==> src/rtl/zl_ts_pkg.sv <==
// Shared definitions for the transport-stream null inserter: packet
// geometry, sync byte, null-packet header bytes and the FSM encoding.
package zl_ts_pkg;

  localparam int TS_PKT_LEN = 188;

  localparam logic [7:0] TS_SYNC    = 8'h47;
  localparam logic [7:0] NULL_HDR1  = 8'h1F;
  localparam logic [7:0] NULL_HDR2  = 8'hFF;
  localparam logic [7:0] NULL_HDR3  = 8'h10;
  localparam logic [7:0] NULL_FILL  = 8'hFF;

  // Last byte index within a packet slot.
  localparam logic [7:0] TS_LAST_IDX = 8'(TS_PKT_LEN - 1);

  typedef enum logic [1:0] {
    ST_IDLE = 2'd0,
    ST_FWD  = 2'd1,
    ST_NULL = 2'd2
  } ts_state_e;

  // Byte of a DVB null packet (PID 0x1FFF, payload only) at position idx.
  function automatic logic [7:0] null_byte(input logic [7:0] idx);
    logic [7:0] b;
    case (idx)
      8'd0:    b = TS_SYNC;
      8'd1:    b = NULL_HDR1;
      8'd2:    b = NULL_HDR2;
      8'd3:    b = NULL_HDR3;
      default: b = NULL_FILL;
    endcase
    return b;
  endfunction

endpackage

==> src/rtl/zl_sat_counter.sv <==
// Free-running event counter that sticks at all-ones instead of wrapping,
// so a statistics read never shows a misleadingly small value.
module zl_sat_counter #(
  parameter int Width = 16
) (
  input  logic             clk,
  input  logic             rst_n,
  input  logic             inc,
  output logic [Width-1:0] count
);

  // Count enabled events until the all-ones ceiling is reached.
  always_ff @(posedge clk or negedge rst_n) begin
    if (!rst_n) begin
      count <= '0;
    end else if (inc && (count != '1)) begin
      count <= count + 1'b1;
    end
  end

endmodule

==> src/rtl/zl_ts_null_inserter.sv <==
// Read-side consumer of the TS FIFO. Each packet slot is either a whole
// 188-byte packet drained from the FIFO with zero latency, or a DVB null
// packet when a full packet is not yet buffered. One IDLE bubble separates
// slots, which is where the forward/null decision is made.
module zl_ts_null_inserter
  import zl_ts_pkg::*;
#(
  parameter int Used_width = 9,
  parameter int Cnt_width  = 16
) (
  input  logic                  clk,
  input  logic                  rst_n,
  input  logic                  in_req,
  output logic                  in_ack,
  input  logic [7:0]            in_data,
  input  logic [Used_width-1:0] in_used,
  output logic                  out_req,
  input  logic                  out_ack,
  output logic [7:0]            out_data,
  output logic                  sync_err,
  output logic [Cnt_width-1:0]  fwd_cnt,
  output logic [Cnt_width-1:0]  null_cnt
);

  localparam logic [Used_width-1:0] PKT_USED = Used_width'(TS_PKT_LEN);

  ts_state_e  state;
  ts_state_e  state_nxt;
  logic [7:0] bcnt;
  logic [7:0] bcnt_nxt;
  logic       sync_err_nxt;
  logic       fwd_inc;
  logic       null_inc;

  // State, byte position and the registered sync-error pulse.
  always_ff @(posedge clk or negedge rst_n) begin
    if (!rst_n) begin
      state    <= ST_IDLE;
      bcnt     <= '0;
      sync_err <= 1'b0;
    end else begin
      state    <= state_nxt;
      bcnt     <= bcnt_nxt;
      sync_err <= sync_err_nxt;
    end
  end

  // Slot sequencing and the combinational FIFO/downstream handshakes.
  always_comb begin
    state_nxt    = state;
    bcnt_nxt     = bcnt;
    in_ack       = 1'b0;
    out_req      = 1'b0;
    out_data     = 8'h00;
    sync_err_nxt = 1'b0;
    fwd_inc      = 1'b0;
    null_inc     = 1'b0;
    case (state)
      ST_IDLE: begin
        // in_used can only under-report here, so >= 188 guarantees a
        // whole packet is available for the next slot.
        state_nxt = (in_used >= PKT_USED) ? ST_FWD : ST_NULL;
      end
      ST_FWD: begin
        out_data = in_data;
        if ((bcnt == 8'd0) && in_req && (in_data != TS_SYNC)) begin
          // Misaligned head: discard one byte and retry next slot.
          in_ack       = 1'b1;
          sync_err_nxt = 1'b1;
          state_nxt    = ST_IDLE;
        end else begin
          out_req = in_req;
          in_ack  = in_req && out_ack;
          if (in_ack) begin
            if (bcnt == TS_LAST_IDX) begin
              bcnt_nxt  = '0;
              fwd_inc   = 1'b1;
              state_nxt = ST_IDLE;
            end else begin
              bcnt_nxt = bcnt + 8'd1;
            end
          end
        end
      end
      ST_NULL: begin
        out_req  = 1'b1;
        out_data = null_byte(bcnt);
        if (out_ack) begin
          if (bcnt == TS_LAST_IDX) begin
            bcnt_nxt  = '0;
            null_inc  = 1'b1;
            state_nxt = ST_IDLE;
          end else begin
            bcnt_nxt = bcnt + 8'd1;
          end
        end
      end
      default: begin
        state_nxt = ST_IDLE;
        bcnt_nxt  = '0;
      end
    endcase
  end

  zl_sat_counter #(.Width(Cnt_width)) u_fwd_cnt (
    .clk   (clk),
    .rst_n (rst_n),
    .inc   (fwd_inc),
    .count (fwd_cnt)
  );

  zl_sat_counter #(.Width(Cnt_width)) u_null_cnt (
    .clk   (clk),
    .rst_n (rst_n),
    .inc   (null_inc),
    .count (null_cnt)
  );

endmodule

==> config.mk <==
export PLATFORM = ihp-sg13g2
export DESIGN_NAME = zl_ts_null_inserter
export DESIGN_NICKNAME = d
export VERILOG_FILES = /design/src/rtl/zl_ts_pkg.sv /design/src/rtl/zl_sat_counter.sv /design/src/rtl/zl_ts_null_inserter.sv
export SDC_FILE = /design/constraint.sdc
export NUM_CORES = 1
export LEC_CHECK = 0
export BUFFER_PORTS_ARGS = -buffer_cell sg13g2_buf_2
export CORE_ASPECT_RATIO = 1.25
export CORE_UTILIZATION = 35
export CTS_CLUSTER_DIAMETER = 40
export DETAILED_ROUTE_END_ITERATION = 10
export HOLD_SLACK_MARGIN = 0.12
export SKIP_LAST_GASP = 1
export SYNTH_ARGS = -nofsm -noshare
export SYNTH_HDL_FRONTEND = slang
export SYNTH_SLANG_ARGS = --single-unit
==> constraint.sdc <==
create_clock -name clk -period 2.9 [get_ports clk]
set_input_delay 0.145 -clock clk [delete_from_list [all_inputs] [get_ports clk]]
set_output_delay 0.145 -clock clk [all_outputs]
set_load 0.02 [all_outputs]
==> metrics.cfg <==
[clocking]
worstSkewPairLatency_ns=0.23
cts_resized=0
cts_tree=done
cts_buffer_depth=2
numClockSinks=43
cts_htree_levels=3
root_buffer=buf_4
postCtsSetupRepairBufs=0
clk_pin_slew_ns=0.04
ctsHoldBuffers=0
cts-buffers-inserted=9

[power_and_ir_drop]
pwr-share-comb_pct=27.1
p_per_area_mw_per_mm2=304.9
p_int_uw=1122
p_clk_share_pct=16.5
power_frac_seq_pct=56.4
p_sw_uw=415.4
max-vdd-ir-drop_mv=1.568
switching_share_pct=27.02
leakage_uw=0.4438

[yosys]
synth_area_per_cell_um2=16.62
synthTopCellsByArea=dfrbpq_1 (49%), xnor2_1 (5.8%), a21oi_1 (3.6%)
yosysMostFrequentCell=dfrbpq_1
synthTopCellsByCount=dfrbpq_1 (43), nand2_1 (19), nor2_1 (19)
synth_cells=258
ys_seq_area_share_pct=49.13
yosys_most_used_dff=dfrbpq_1
synth_area_mm2=0.004287
yosysTopAreaCell=dfrbpq_1
synth_seq_cells=43
synth.top_cell.area_share_pct=49.13
syn_nets=279
synth.distinct_cells=32
yosys_warnings=1

[critical_path]
cp_max_fo=7
path_class=flop to output port
setup.worst_path.end_class=output port
crit_arrival_ns=1.54
critPathRequiredTime_ns=2.76
crit_path_start_kind=flop

[floorplan]
die_area_mm2=0.02127
num_rows=32
start_util_pct=36.02
io_pins=64
fp.dieH_um=158.7
fp.dieW_um=134.0
core-area_mm2=0.01190
tap_cells=0

[routing]
dr.pass1.iters=4
drtAntennaViolNets=0
wl_per_cell_um=23.35
drc_errors=0
drt_iter0_markers=98
vias_per_cell=5.847
vias=1982
routed_wl_um=7915

[place]
hpwl_um=6272
gp_congestion=0.5690
portBuffers=61
post-place-ws_ns=1.245

[global_routing]
gr-usage-metal2_pct=13.47
grt_use_metal4_pct=0
track_usage_pct=5.370
top_usage_layer=Metal2
grt_pass1_vias=2042
antenna_found_initial=0
use_metal3_pct=8.492
grt_pass1_wl_um=12920
grt_max_degree=9
grt-ovfl-total=0

[sta]
fmax_mhz=593.1
fin_crit_ns=1.686
drv_fanout=0
worst_pin_slew_ns=0.3574
post-route-period-util_pct=58.14
tns_ns=0
rsz0062_at_grt=false
finClkSkew_ns=0.002328
slew_violations=0
hold_viol=0
max_slew_margin_pct=85.75
fin_ws_ns=1.214
setup_viol=0

[cells_and_area]
fin_nets=357
drive_gt1_share_pct=22.71
area_growth_pct=17.60
diodes=0

[worst_hold_path]
min-delay-path-class=primary input to flop

[job]
cap_viol_max_count=0

[outcome]
status=completed

## sequential cells by signal, summed over array words and instances (netlist names)
| name | cells |
|---|---|
| bcnt | 8 |
| state | 2 |
| sync_err | 1 |
| u_fwd_cnt.count | 16 |
| u_null_cnt.count | 16 |
## power by group through the flow
stage	clock [uW]	combinational [uW]	sequential [uW]
2_1_floorplan	0	280	871
3_3_place_gp	0	411	876
3_5_place_dp	0	416	877
4_1_cts	262	417	867
5_1_grt	290	462	870
6_report	253	417	868
## cells by family after synthesis
| group | share of synthesized area (%) |
|---|---|
| compound gates | 10.70 |
| flops | 49.13 |
| simple gates | 27.47 |
| xor+xnor | 7.787 |
| mux | 1.693 |
| buf+inv | 3.216 |
## placed cells by master (no fill, tap or decap), types with 2 or more instances in the layout
cell	Yosys	final
xnor2_1	17	17
nand4_1	14	14
o21ai_1	11	11
and4_1	4	4
and2_1	13	13
or2_1	4	4
nand2b_1	6	6
nor4_1	2	2
a22oi_1	3	3
a221oi_1	3	3
a21oi_1	17	17
nor3_2	2	2
buf_2	1	61
nor2b_1	7	7
buf_1	6	13
nor4_2	3	3
dfrbpq_1	43	43
nand3_1	13	13
nand2_1	19	19
buf_4	1	9
xor2_1	6	6
nor3_1	11	11
a21o_1	9	9
inv_1	13	18
mux2_1	4	4
nand3b_1	2	2
nor2_1	19	19
## layout make-up
class	instances	area, um2
fillers	771	6860
flip-flops and latches	43	2107
multi-input cells	194	2043
repair buffers	75	664.1
clock buffers	9	130.6
inverters	13	70.76
clock inverters	5	27.22
## stage by stage
| stage | total power, uW | instance area (um2) | util (%) | instances | hold slack (ns) |
|---|---|---|---|---|---|
| 2_1_floorplan | 1151 | 4287 | - | 258 | 0.2420 |
| 3_3_place_gp | 1286 | 4868 | 40.90 | 324 | 0.2779 |
| 3_5_place_dp | 1293 | 4868 | 40.90 | 324 | 0.2849 |
| 4_1_cts | 1546 | 5026 | 42.23 | 338 | 0.1255 |
| 5_1_grt | 1623 | 5042 | 42.36 | 339 | 0.1262 |
| 6_report | 1537 | 5042 | 42.36 | 339 | 0.1367 |
## metal layers
layer / wire length, um / vias to the layer above
Metal5: 0 / -
Metal4: 110 / 0
Metal3: 3553 / 19
Metal2: 4251 / 866
Metal1: - / 1097
## final timing paths
check,from,end,slack (ns),depth (start not counted)
max,bcnt[3],out_req,1.21,6
min,out_ack,bcnt[0],0.14,3
max reg2reg,bcnt[4],u_fwd_cnt.count[14],1.23,5
min reg2reg,u_fwd_cnt.count[3],u_fwd_cnt.count[3],0.29,1
max in group asynchronous,rst_n,u_fwd_cnt.count[7],1.92,4
min in group asynchronous,rst_n,u_fwd_cnt.count[14],0.50,2
## worst max-delay path, stage by stage, from the launching register on
cell	delay [ns]
dfrbpq_1	0.22
nor4_1	0.16
nor2b_1	0.30
nand4_1	0.32
nand3_1	0.13
nand2_1	0.07
buf_2	0.11
(Power assumes the default switching activity.)
